File: src/rtl/matrix_uart_printer.sv
// matrix_uart_printer: prints an m x n byte matrix as decimal ASCII rows over 8N1 UART.
// Define PRINT_HEADER_EN to prefix each valid print with an "m n\r\n" header line.
module matrix_uart_printer #(
    parameter int CLK_FREQ  = 100000000,
    parameter int BAUD_RATE = 115200
) (
    input  logic       clk,
    input  logic       rst,
    input  logic       start,
    input  logic [2:0] dim_m,
    input  logic [2:0] dim_n,
    output logic       rd_en,
    output logic [4:0] rd_addr,
    input  logic [7:0] rd_data,
    output logic       uart_tx,
    output logic       busy,
    output logic       done
);
    localparam int BIT_CYC = CLK_FREQ / BAUD_RATE;
    localparam int CW = (BIT_CYC > 1) ? $clog2(BIT_CYC) : 1;
    localparam logic [CW-1:0] LAST_CYC = CW'(BIT_CYC - 1);

    typedef enum logic [3:0] {
        IDLE,
        FETCH,
        WAIT,
        CONV,
        TX_DIGIT,
        TX_SEP,
        TX_CR,
        TX_LF,
        FINISH
`ifdef PRINT_HEADER_EN
        , TX_HDR
`endif
    } state_t;

    state_t state, state_n;

    logic [2:0] m_r, n_r, row, col;
    logic [4:0] addr;
    logic [7:0] val;
    logic [3:0] d2, d1, d0, cur_dig;
    logic [1:0] dig_idx;
    logic       dims_ok, last_col, last_row;
    logic       accept, next_elem, next_row, dig_step;

    logic          tx_active, tx_ready, tx_load;
    logic [7:0]    tx_byte;
    logic [9:0]    frame;
    logic [CW-1:0] bit_cyc;
    logic [3:0]    bit_idx;

`ifdef PRINT_HEADER_EN
    logic [2:0] hdr_idx;
    logic [7:0] hdr_byte;
    logic       hdr_step;
`endif

    assign dims_ok  = (dim_m != 3'd0) && (dim_m <= 3'd5) &&
                      (dim_n != 3'd0) && (dim_n <= 3'd5);
    assign last_col = (col == n_r - 3'd1);
    assign last_row = (row == m_r - 3'd1);
    assign cur_dig  = (dig_idx == 2'd2) ? d2 :
                      (dig_idx == 2'd1) ? d1 : d0;
    assign tx_ready = !tx_active;
    assign rd_addr  = addr;

`ifdef PRINT_HEADER_EN
    // Header byte sequence: m digit, space, n digit, CR, LF.
    always_comb begin
        case (hdr_idx)
            3'd0:    hdr_byte = {5'b00110, m_r};
            3'd1:    hdr_byte = 8'h20;
            3'd2:    hdr_byte = {5'b00110, n_r};
            3'd3:    hdr_byte = 8'h0D;
            default: hdr_byte = 8'h0A;
        endcase
    end
`endif

    // State register.
    always_ff @(posedge clk) begin
        if (rst) state <= IDLE;
        else     state <= state_n;
    end

    // Next-state and control strobes; the next element is fetched while
    // the separator or LF frame is still shifting out, keeping gaps short.
    always_comb begin
        state_n   = state;
        rd_en     = 1'b0;
        done      = 1'b0;
        tx_load   = 1'b0;
        tx_byte   = 8'h00;
        accept    = 1'b0;
        next_elem = 1'b0;
        next_row  = 1'b0;
        dig_step  = 1'b0;
`ifdef PRINT_HEADER_EN
        hdr_step  = 1'b0;
`endif
        unique case (state)
            IDLE: if (start) begin
                accept = 1'b1;
`ifdef PRINT_HEADER_EN
                state_n = dims_ok ? TX_HDR : FINISH;
`else
                state_n = dims_ok ? FETCH : FINISH;
`endif
            end
            FETCH: begin
                rd_en   = 1'b1;
                state_n = WAIT;
            end
            WAIT: state_n = CONV;
            CONV: state_n = TX_DIGIT;
            TX_DIGIT: if (tx_ready) begin
                tx_load = 1'b1;
                tx_byte = {4'h3, cur_dig};
                if (dig_idx == 2'd0) state_n = last_col ? TX_CR : TX_SEP;
                else                 dig_step = 1'b1;
            end
            TX_SEP: if (tx_ready) begin
                tx_load   = 1'b1;
                tx_byte   = 8'h20;
                next_elem = 1'b1;
                state_n   = FETCH;
            end
            TX_CR: if (tx_ready) begin
                tx_load = 1'b1;
                tx_byte = 8'h0D;
                state_n = TX_LF;
            end
            TX_LF: if (tx_ready) begin
                tx_load = 1'b1;
                tx_byte = 8'h0A;
                if (last_row) begin
                    state_n = FINISH;
                end else begin
                    next_row = 1'b1;
                    state_n  = FETCH;
                end
            end
            FINISH: if (tx_ready) begin
                done    = 1'b1;
                state_n = IDLE;
            end
`ifdef PRINT_HEADER_EN
            TX_HDR: if (tx_ready) begin
                tx_load = 1'b1;
                tx_byte = hdr_byte;
                if (hdr_idx == 3'd4) state_n = FETCH;
                else                 hdr_step = 1'b1;
            end
`endif
            default: state_n = IDLE;
        endcase
        if (rst) begin
            rd_en = 1'b0;
            done  = 1'b0;
        end
    end

    // Datapath: latched dimensions, element position, value and its digits.
    always_ff @(posedge clk) begin
        if (rst) begin
            m_r     <= 3'd0;
            n_r     <= 3'd0;
            row     <= 3'd0;
            col     <= 3'd0;
            addr    <= 5'd0;
            val     <= 8'd0;
            d2      <= 4'd0;
            d1      <= 4'd0;
            d0      <= 4'd0;
            dig_idx <= 2'd0;
            busy    <= 1'b0;
`ifdef PRINT_HEADER_EN
            hdr_idx <= 3'd0;
`endif
        end else begin
            if (accept) begin
                m_r  <= dim_m;
                n_r  <= dim_n;
                row  <= 3'd0;
                col  <= 3'd0;
                addr <= 5'd0;
                busy <= dims_ok;
`ifdef PRINT_HEADER_EN
                hdr_idx <= 3'd0;
`endif
            end
            if (state == WAIT) val <= rd_data;
            if (state == CONV) begin
                d2      <= 4'(val / 8'd100);
                d1      <= 4'((val / 8'd10) % 8'd10);
                d0      <= 4'(val % 8'd10);
                dig_idx <= (val >= 8'd100) ? 2'd2 :
                           (val >= 8'd10)  ? 2'd1 : 2'd0;
            end
            if (dig_step) dig_idx <= dig_idx - 2'd1;
            if (next_elem) begin
                addr <= addr + 5'd1;
                col  <= col + 3'd1;
            end
            if (next_row) begin
                addr <= addr + 5'd1;
                row  <= row + 3'd1;
                col  <= 3'd0;
            end
            if (done) busy <= 1'b0;
`ifdef PRINT_HEADER_EN
            if (hdr_step) hdr_idx <= hdr_idx + 3'd1;
`endif
        end
    end

    // UART shifter: start, 8 data bits LSB first, stop; each bit BIT_CYC cycles.
    always_ff @(posedge clk) begin
        if (rst) begin
            tx_active <= 1'b0;
            uart_tx   <= 1'b1;
            frame     <= 10'h3FF;
            bit_cyc   <= '0;
            bit_idx   <= 4'd0;
        end else if (tx_load) begin
            tx_active <= 1'b1;
            uart_tx   <= 1'b0;
            frame     <= {1'b1, tx_byte, 1'b0};
            bit_cyc   <= '0;
            bit_idx   <= 4'd0;
        end else if (tx_active) begin
            if (bit_cyc == LAST_CYC) begin
                bit_cyc <= '0;
                if (bit_idx == 4'd9) begin
                    tx_active <= 1'b0;
                    uart_tx   <= 1'b1;
                end else begin
                    bit_idx <= bit_idx + 4'd1;
                    uart_tx <= frame[1];
                    frame   <= {1'b1, frame[9:1]};
                end
            end else begin
                bit_cyc <= bit_cyc + CW'(1);
            end
        end
    end

endmodule

File: config.mk
export PLATFORM = asap7
export DESIGN_NAME = matrix_uart_printer
export DESIGN_NICKNAME = d
export VERILOG_FILES = /design/src/rtl/matrix_uart_printer.sv
export SDC_FILE = /design/constraint.sdc
export NUM_CORES = 1
export LEC_CHECK = 0
export BUFFER_PORTS_ARGS = -buffer_cell BUFx4_ASAP7_75t_R
export CORE_ASPECT_RATIO = 0.75
export CORE_MARGIN = 2.5
export CORE_UTILIZATION = 45
export CORNER = TC
export CTS_CLUSTER_DIAMETER = 5
export DETAILED_ROUTE_END_ITERATION = 8
export HOLD_SLACK_MARGIN = 6.0
export PLACE_DENSITY = 0.61
export SETUP_SLACK_MARGIN = 30.0
export SYNTH_ARGS = -nofsm -noshare
export SYNTH_HDL_FRONTEND = slang
export SYNTH_SLANG_ARGS = --single-unit
File: constraint.sdc
# times in ps, capacitances in fF
create_clock -name clk -period 910 [get_ports clk]
set_input_delay 91 -clock clk [delete_from_list [all_inputs] [get_ports clk]]
set_output_delay 91 -clock clk [all_outputs]
set_load 2 [all_outputs]
### Yosys cells after proc, flatten, opt, wreduce, memory -nomap -nowiden

Index checks and enable logic that the tools add are counted.

| word-level totals | value |
|---|---|
| input port bits | 17 |
| logic and storage cells | 133 |
| output and inout bits | 9 |
| register bits | 69 |

| operators by class | value |
|---|---|
| mux-type cells | 56 |
| add/sub/neg operators | 8 |
| magnitude comparators | 4 |
| bitwise logic cells | 1 |
| div/mod/pow operators | 4 |
| reduce and logical (&&, ||, !) cells | 21 |
| equal/unequal tests | 22 |

Operator list:

| operator | number |
|---|---|
| 4-bit 2-to-1 mux | 13 |
| 9-bit 2-to-1 mux | 4 |
| 4-bit one-hot mux with 9 select lines | 1 |
| 1-bit 2-to-1 mux | 24 |
| 6-bit one-hot mux with 4 select lines | 1 |
| 4-bit by 3-bit equality test with 1-bit output (second input constant) | 4 |
| 8-bit by 4-bit remainder unit with 8-bit output (second input constant) | 2 |
| 2-bit inequality test (second input constant) | 8 |
| 5-bit 2-to-1 mux | 3 |
| 6-bit 2-to-1 mux | 2 |
| 10-bit by 1-bit adder with 10-bit output (second input constant) | 1 |
| 10-bit equality test (second input constant) | 1 |
| 10-bit 2-to-1 mux | 1 |
| 2-bit nonzero test | 5 |
| 3-bit 2-to-1 mux | 3 |
| 3-bit nonzero test | 3 |
| 8-bit by 4-bit divider with 8-bit output (second input constant) | 1 |
| 8-bit by 7-bit divider with 8-bit output (second input constant) | 1 |
| 4-bit by 2-bit equality test with 1-bit output (second input constant) | 2 |
| 4-bit equality test (second input constant) | 2 |
| 8-bit by 4-bit greater-or-equal comparator with 1-bit output (second input constant) | 1 |
| 8-bit by 7-bit greater-or-equal comparator with 1-bit output (second input constant) | 1 |
| 2-bit 2-to-1 mux | 4 |
| 7-bit AND reduction | 1 |
| 18 further kinds | 27 |

### Longest topological paths before layout

Gate-level depths: netlist of the first run.

| logic depth | value |
|---|---|
| depth in word-level cells | 7 |
| gate-level depth with buffers | 8 |

### Worst setup path before layout of the first run

No wires, ideal clock.

| timing path | value |
|---|---|
| kind | flip-flop to flip-flop |
| start | register tx_active |
| end | register bit_idx[2] |
| data required time | 889.8 ps |
| path slack | 593.6 ps |
| library setup time | 20.2 ps |
| cell stages (with the launch flop) | 9 |
| path buffers | 2 |
| arrival time | 296.3 ps |
| period minus slack after synthesis | 316.4 ps |
| path through | DFFHQNx1 -> BUFx6f -> OR3x2 -> OR4x1 -> OR3x2 -> BUFx6f -> OR3x1 -> NAND2x1 -> AND3x2 |

| between the ends | value |
|---|---|
| word-level cells in the longest chain between the ends | 3 |
| elaborated cells between the ends (all ways) | 4 |
| those cells by class | mux: 2; reduce/logical: 2 |

Ends and longest elaborated chain:

| what | RTL line | RTL |
|---|---|---|
| from (decl) | 48 | `logic tx_active, tx_ready, tx_load;` |
| from (signal assigned) | 222 | `tx_active <= 1'b0;` |
| from (signal assigned) | 228 | `tx_active <= 1'b1;` |
| from (signal assigned) | 237 | `tx_active <= 1'b0;` |
| 1-bit 2-to-1 mux (2 in series) | n/a |  |
| 2-bit OR reduction (no source line) | n/a |  |
| to (signal assigned) | 240 | `bit_idx <= bit_idx + 4'd1;` |
| to (decl) | 52 | `logic [3:0] bit_idx;` |

Several ways; a longest one is shown, not always the timed one.
A chain may end at the register's enable or synchronous reset.

### Worst setup path in the final report of the first run

| timing path | value |
|---|---|
| start | input port rst |
| end | output port rd_en |

| between the ends | value |
|---|---|
| word-level cells in the longest chain between the ends | 1 |

Ends and longest elaborated chain:

| what | RTL line | RTL |
|---|---|---|
| from (decl) | 8 | `input logic rst,` |
| 1-bit 2-to-1 mux | 159 | `if (rst) begin` |
| to (decl) | 12 | `output logic rd_en,` |

No other way between the ends.

==> metrics, run 1 <==
drt drc=0; CTS buffer count=9; period utilisation layout=45.3%; cell family with the largest share of critical-path delay=buffers and inverters; Final GP Congestion=0.567; Pins Over Slew Limit=0; Syn Area/Cell=0.120 sq um; root buf cell=BUFx4; top_reg_cell synth=DFFHQNx1; Multi-input gate area=38.9 sq um; Buf+Inv Stages, Crit Path=3; startpoint types=primary input; worst hold path class=reg -> reg; fmax=2430 MHz; Setup Fix Bufs, Post-CTS=0; Clock Latency Late Sink=64 ps; Setup TNS=0 ps; ys async rst share=0%; yosys warns=1; status=finished clean; initial DRC count=119; floorplan row count=37; Worst-Margin Slew=227 ps; wire length on M2=587 um; PwrDens=5720 mW/mm^2; largest cells by area after synthesis=DFFHQNx1, NAND2x1, OA211x2, AND3x1, OR3x1; area fraction in compound gates after synthesis=25.5%; Buffers on Ports=25; Die Width=18.7 um; vias=4,660; cts hold-fix bufs=0; Fillers=692; Adder-Cell Fraction of Synth Area=0%; Synth Net Count=544; TritonCTS clock tree=built; Syn Inst Count=527; unrepaired setup endpoints after global routing=false; die footprint=285 sq um; largest family of logic cells by synthesized area=simple AND/OR/NAND/NOR gates; first-pass GRT wire length=1960 um; drt wl/cell=2.01 um; antenna viol nets, final=0; clock slew seen by the registers of the worst setup and hold paths=24 ps; mapped cell area=63.0 sq um; Worst Clk Skew=4.31 ps; CP max stage cell=INVx1; P_leak=62.4 nW; Max clock buf depth=2; Synth top area share=30.5%; most frequent CP cell=BUFx4; GRT overflow=0; VDD IR max=0.00148 V; largest net degree at the start of global routing=36; synthesized flop and latch total=66; crit path cell chain=BUFx4 -> INVx1 -> AND2x2 -> BUFx4; total wire length=1220 um; CTS H-Tree Depth=3; CP peak stage delay=92 ps; wire length on M3=491 um; Seq/Total Area, Yosys=30.5%; Synth area leader=DFFHQNx1; most frequent cells in the layout=DFFHQNx1, NAND2x1, INVx1; commonest non-fill, non-tap cell in the layout=DFFHQNx1; worst endpoint required time=819 ps; xor/xnor share of the synthesized area=2.82%; via count of the first global-routing pass=3,985; crit end category=output port; DIE HEIGHT=15.3 um; WL M4=119 um; Simple-Gate Fraction of Synth Area=33.4%; Final Hold Fails=0; drt pass-1 iters=3; maxcap violations=0; # IOs=26; # diodes=0; post-layout net count=545; share of cells above drive strength 1=30.6%; DP HPWL=882 um; Power Total=0.000382 W; Cell variety after synth=41; CTS resizes=0; Area growth syn-to-layout=5.92%; TritonCTS Sinks=66; core area=136 sq um; Starting Density=46.4%; total global-route track usage=5.15%; Final Setup Violations=0; Register Area=19.2 sq um; CP Class=in -> out; worst-path maximum fanout=35; crit path DAT=321 ps; Period minus WS final=412 ps; routed vias/inst=7.68; Slew Limit Headroom=29.1%
-- kinds of logic after synthesis --
| kind of cell | Yosys count |
|---|---|
| simple gates | 230 |
| compound gates | 135 |
| buf+inv | 85 |
| flops | 66 |
| xor+xnor | 11 |
-- worst paths after layout --
kind,depth (start not counted),from,slack (ps),end
worst max-delay path,4,rst,498,rd_en
worst min-delay path,1,d1[3],58,d1[3]
worst max register to register,6,val[7],505,d1[0]
worst min register to register,1,d1[3],58,d1[3]
-- synth_stat cells (all sizes together), types with 7 or more instances --
cell / number
OR2: 12
XOR2: 7
AND2: 31
AND3: 37
NOR2: 20
NAND2: 60
INV: 50
OA21: 17
OR3: 34
AND4: 16
DFFHQN: 66
AO21: 30
OR4: 13
AOI21: 13
BUF: 35
OA211: 38
OAI21: 9
-- final cells by class --
type / instances / area share [%]
sequential: 66 / 28.8
multi-input combinational: 376 / 58.3
timing repair buffer: 25 / 3.82
inverter: 50 / 3.28
clock buffer: 10 / 1.68
tap: 74 / 3.23
clock inverter: 6 / 0.895
-- through the flow --
stage	instances	util (%)	worst slack (ps)	hold WS (ps)	instance area, sq um
6_report	607	49.1	498	57.9	66.8
5_1_grt	607	49.1	488	59.3	66.8
4_1_cts	607	49.1	500	58.6	66.8
3_5_place_dp	591	47.9	500	57.9	65.1
3_3_place_gp	591	47.9	505	58.4	65.1
2_1_floorplan	527	-	594	55.2	63.0
-- where the power goes --
| group | leakage (nW) | switching (W) | internal [W] |
|---|---|---|---|
| Clock | 2.12 | 0.0000357 | 0.0000263 |
| Sequential | 14.5 | 0.0000340 | 0.000112 |
| Combinational | 45.7 | 0.0000877 | 0.0000863 |
-- layer usage --
metal	GRT usage (%)	share of wire, %
M5	0.975	1.9
M3	8.01	40
M4	1.96	9.7
M6	0	0
M2	14.3	48
M7	0	0
-- registers in the layout (all words and copies together), names as in the netlist --
| register | flops |
|---|---|
| bit_cyc | 10 |
| frame | 8 |
| busy | 1 |
| d1 | 4 |
| state | 4 |
| uart_tx | 1 |
| rd_addr | 5 |
| row | 3 |
| m_r | 3 |
| d0 | 4 |
| bit_idx | 4 |
| d2 | 2 |
| val | 8 |
| col | 3 |
| n_r | 3 |
| dig_idx | 2 |
| tx_active | 1 |
No activity file was read; power rests on OpenSTA's default activity.
==> inputs of run 2 (changes only) <==
PLACE_DENSITY = 0.63   (was 0.61)
clock period = 370 ps   (was 910 ps; I/O delays follow)
==> run 2 against run 1 <==
Combinational power grew to 2.9 times the previous value. Highest routed layer unchanged. Worst hold slack got worse by 47 ps. Critical endpoint is now done. Total power grew to 2.5 times the previous value.
==> metrics, run 2 (same netlist as run 1, synthesis figures left out) <==
status=finished clean; post-layout net count=560 (+2.8%); startpoint types=flip-flop; worst-path maximum fanout=10 (-71%); root buf cell=BUFx4; largest net degree at the start of global routing=26 (-28%); crit path DAT=290 ps (-31 ps); total global-route track usage=5.21% (+0.062 points); Worst Clk Skew=3.85 ps (-0.461 ps); Power Total=0.000972 W (+150%); DIE HEIGHT=15.3 um (unchanged); worst hold path class=in -> reg; Setup Fix Bufs, Post-CTS=0 (unchanged); Slew Limit Headroom=58.5% (+29 points); CP peak stage delay=68 ps (-24 ps); period utilisation layout=88.3%; Final Hold Fails=0 (unchanged); antenna viol nets, final=0 (unchanged); CTS H-Tree Depth=3 (unchanged); Period minus WS final=327 ps; most frequent cells in the layout=DFFHQNx1, NAND2x1, INVx1; GRT overflow=0 (unchanged); crit end category=output port; Worst-Margin Slew=133 ps (-93.9 ps); vias=4,642 (-0.39%); crit path cell chain=BUFx3 -> AND3x1 -> NAND2x1 -> OR2x2 -> NOR2x1 -> BUFx4; Setup TNS=0 ps (unchanged); # IOs=26 (unchanged); drt drc=0 (unchanged); TritonCTS Sinks=66 (unchanged); die footprint=285 sq um (unchanged); total wire length=1220 um (+0.16%); VDD IR max=0.00298 V (+100%); PwrDens=14,200 mW/mm^2 (+150%); DP HPWL=911 um (+3.3%); Final Util=50.2% (+1.1 points); via count of the first global-routing pass=4,096 (+2.8%); maxcap violations=0 (unchanged); CP Class=reg -> out; P_leak=65.2 nW (+4.6%); cts hold-fix bufs=0 (unchanged); Buffers on Ports=25 (unchanged); Starting Density=46.4% (unchanged); max FFs per register=10 (unchanged); first-pass GRT wire length=1970 um (about the same); CTS resizes=0 (unchanged); CTS buffer count=9 (unchanged); Multi-input gate area=38.9 sq um (unchanged); drt pass-1 iters=4 (+1); clock slew seen by the registers of the worst setup and hold paths=23 ps (about the same); routed vias/inst=7.48 (-2.6%); Final GP Congestion=0.554 (-2.3%); Area growth syn-to-layout=8.28%; Register Area=19.2 sq um (unchanged); core area=136 sq um (unchanged); commonest non-fill, non-tap cell in the layout=DFFHQNx1; floorplan row count=37 (unchanged); Fillers=702 (+1.4%); worst endpoint required time=333 ps (-486 ps); share of cells above drive strength 1=32.4% (+1.8 points); initial DRC count=195 (+64%); CP max stage cell=DFFHQNx1; fmax=3060 MHz; Pins Over Slew Limit=0 (unchanged); Die Width=18.7 um (unchanged); Largest regs=bit_cyc: 10 flops, frame: 8 flops, val: 8 flops; Final Setup Violations=0 (unchanged); drt wl/cell=1.97 um (-2.1%); Max clock buf depth=2 (unchanged); unrepaired setup endpoints after global routing=false; Top reg by flops=bit_cyc; TritonCTS clock tree=built; # diodes=0 (unchanged); hold_ws=11.0 ps (-46.9 ps); Clock Latency Late Sink=62 ps (-2 ps)
==> run 2: report_power, final <==
part           leakage (nW)  total, W  switching, W  internal, W
registers              14.5  0.000306     0.0000310     0.000275
logic                  48.3  0.000499      0.000271     0.000227
clock network          2.46  0.000168     0.0000777    0.0000899
==> run 2: final cells by class <==
type,count,share of cell area (%)
well taps,74,3.16
repair buffers,40,5.66
clock inverters,3,0.320
flip-flops and latches,66,28.2
clock buffers,12,2.46
multi-input cells,376,57.0
inverters,50,3.20
==> run 2: final timing paths <==
check,start,end,slack [ps],depth (start not counted)
max,state[0],done,43,6
min,rst,rd_addr[1],11,2
max reg2reg,bit_cyc[0],bit_idx[3],57,6
min reg2reg,d1[3],d1[3],59,1
==> run 2: through the flow <==
stage	instances	setup WS [ps]	area, sq um
floorplan	527	53.6	63.0
global placement	606	60.4	66.4
detailed placement	606	56.9	66.4
CTS	621	42.8	68.3
global route	621	33.0	68.3
finish	621	43.4	68.3
==> run 2: metal layers <==
metal  up-vias  routed length [um]  global-route usage [%]
M5           0                  26                    1.10
M4          22                 115                    1.99
M1        1886                   -                       -
M6           0                   0                       0
M7           -                   0                       0
M3         234                 515                    8.57
M2        2500                 566                    13.9
==> run 2: worst max-delay path: cells and delay by family (launching register included) <==
kind	cells	cell delay, ps
simple gates	4	95
flops	1	68
buf+inv	2	63
==> inputs of run 3 (changes only) <==
REMOVE_ABC_BUFFERS = 1   (was not set)
SKIP_CTS_REPAIR_TIMING = 1   (was not set)
SLEW_MARGIN = 20   (was not set)
==> run 3 against run 2 <==
Critical path depth is the same. Worst hold slack lost 4.8 ps. Sequential power about the same. Largest cell class unchanged.
==> metrics, run 3 (same netlist as run 1, synthesis figures left out) <==
cell area after layout=68.8 sq um (+0.77%); M3 usage=9.02% (+0.45 points); Final Setup Violations=0 (unchanged); P_leak=66.0 nW (+1.2%); r2r worst-path depth=6 (unchanged); total global-route track usage=5.35% (+0.13 points); status=finished clean; Final GP Congestion=0.549 (-0.79%); Top reg by flops=bit_cyc; startpoint types=flip-flop; maxcap violations=0 (unchanged); crit path DAT=288 ps (-2 ps); Power Total=0.000997 W (+2.6%); CP Class=reg -> out; Largest regs=bit_cyc: 10 flops, frame: 8 flops, val: 8 flops; Worst Clk Skew=4.60 ps (+0.747 ps); core area=136 sq um (unchanged); setup slack, reg-to-reg=56 ps (about the same); Buffers on Ports=25 (unchanged); # diodes=0 (unchanged); Period minus WS final=325 ps (-1.52 ps); floorplan row count=37 (unchanged); DIE HEIGHT=15.3 um (unchanged); unrepaired setup endpoints after global routing=false; CP peak stage delay=72 ps (+5 ps); placed instance area=66.4 sq um (unchanged); crit path cell chain=BUFx3 -> AND3x1 -> NAND2x1 -> OR2x2 -> NOR2x1 -> BUFx4; drt drc=0 (unchanged); DP HPWL=949 um (+4.2%); Worst Hold Path EP=rd_addr[1]; hold path start=rst; commonest non-fill, non-tap cell in the layout=DFFHQNx1; crit end category=output port; Worst Hold Depth=2 (unchanged); total wire length=1280 um (+4.2%); clock slew seen by the registers of the worst setup and hold paths=24 ps (about the same); fmax=3080 MHz (+0.47%); TritonCTS clock tree=built; Clock Latency Late Sink=64 ps (about the same); max FFs per register=10 (unchanged); Final Hold Fails=0 (unchanged); drt wl/cell=2.04 um (+3.5%); root buf cell=BUFx4; worst hold path class=in -> reg; worst-path maximum fanout=8 (-2); Buf+Inv Stages, Crit Path=2 (unchanged); global routing usage on M2=13.7% (-0.16 points); Die Width=18.7 um (unchanged); Slew Limit Headroom=58.4% (-0.072 points); Area growth syn-to-layout=9.11%; PwrDens=14,500 mW/mm^2 (+1.8%); GRT overflow=0 (unchanged); drt pass-1 iters=3 (-1); most frequent cells in the layout=DFFHQNx1, NAND2x1, INVx1; share of cells above drive strength 1=33.0% (+0.67 points); vias=4,757 (+2.5%); TritonCTS Sinks=66 (unchanged); Top Usage Layer GRT=M2; die footprint=285 sq um (unchanged); Max clock buf depth=2 (unchanged); initial DRC count=137 (-30%); CP max stage cell=DFFHQNx2; Worst-Margin Slew=133 ps (+0.231 ps); CTS H-Tree Depth=3 (unchanged); largest net degree at the start of global routing=26 (unchanged); CTS buffer count=9 (unchanged); Starting Density=46.4% (unchanged); VDD IR max=0.00338 V (+13%); GR Layer Usage M4=2.23% (+0.25 points); RR Endpoint=bit_idx[3]; via count of the first global-routing pass=4,142 (+1.1%); # IOs=26 (unchanged); cell family with the largest share of critical-path delay=simple AND/OR/NAND/NOR gates; Setup TNS=0 ps (unchanged); routed vias/inst=7.61 (+1.8%); worst endpoint required time=333 ps (about the same); RR Startpoint=bit_cyc[0]; Pins Over Slew Limit=0 (unchanged); antenna viol nets, final=0 (unchanged); first-pass GRT wire length=2020 um (+2.9%); period utilisation layout=87.9% (-0.41 points); post-layout net count=563 (+0.54%)
==> run 3: how the worst max path moves through the flow <==
stage	start	endpoint	cells after the start
global route	state[1]	done	6
finish	state[1]	done	6
detailed placement	bit_cyc[0]	bit_idx[3]	6
global placement	bit_cyc[0]	bit_idx[3]	6
floorplan	val[7]	d1[0]	6
CTS	state[0]	done	6
==> run 3: final cells by class <==
type                            count  area [sq um]
Clock buffer                       13          1.88
Clock inverter                      3         0.292
Fill cell                         693          67.2
Inverter                           50          2.19
Multi-Input combinational cell    376          38.9
Sequential cell                    66          19.3
Tap cell                           74          2.16
Timing Repair Buffer               43          4.10
==> run 3: power breakdown <==
group          total [W]  internal [W]  switching (W)
sequential      0.000309      0.000275      0.0000332
combinational   0.000504      0.000229       0.000275
clock           0.000185      0.000102      0.0000824
total           0.000997      0.000607       0.000390
==> run 3: worst reg2reg max path: cells and delay by family, from the launching register on <==
kind / cells / stage delay (ps)
DFF: 1 / 64
and+or+nand+nor: 5 / 226
xor gates and xnor gates: 1 / 14
==> run 3: layer usage <==
metal	wire [um]	up-vias
M7	0	-
M6	0	0
M5	30	0
M4	127	22
M3	551	268
M2	566	2574
M1	-	1893
==> run 3: metrics by stage <==
step	cells	setup slack (ps)	hold WS, ps	utilization (%)
after floorplan	492	0.867	31.7	-
after global routing	625	34.6	6.12	50.6
after CTS	622	37.5	6.93	50.4
after detailed placement	606	54.3	57.9	48.8
after global placement	606	59.3	58.3	48.8
final	625	44.9	6.15	50.6
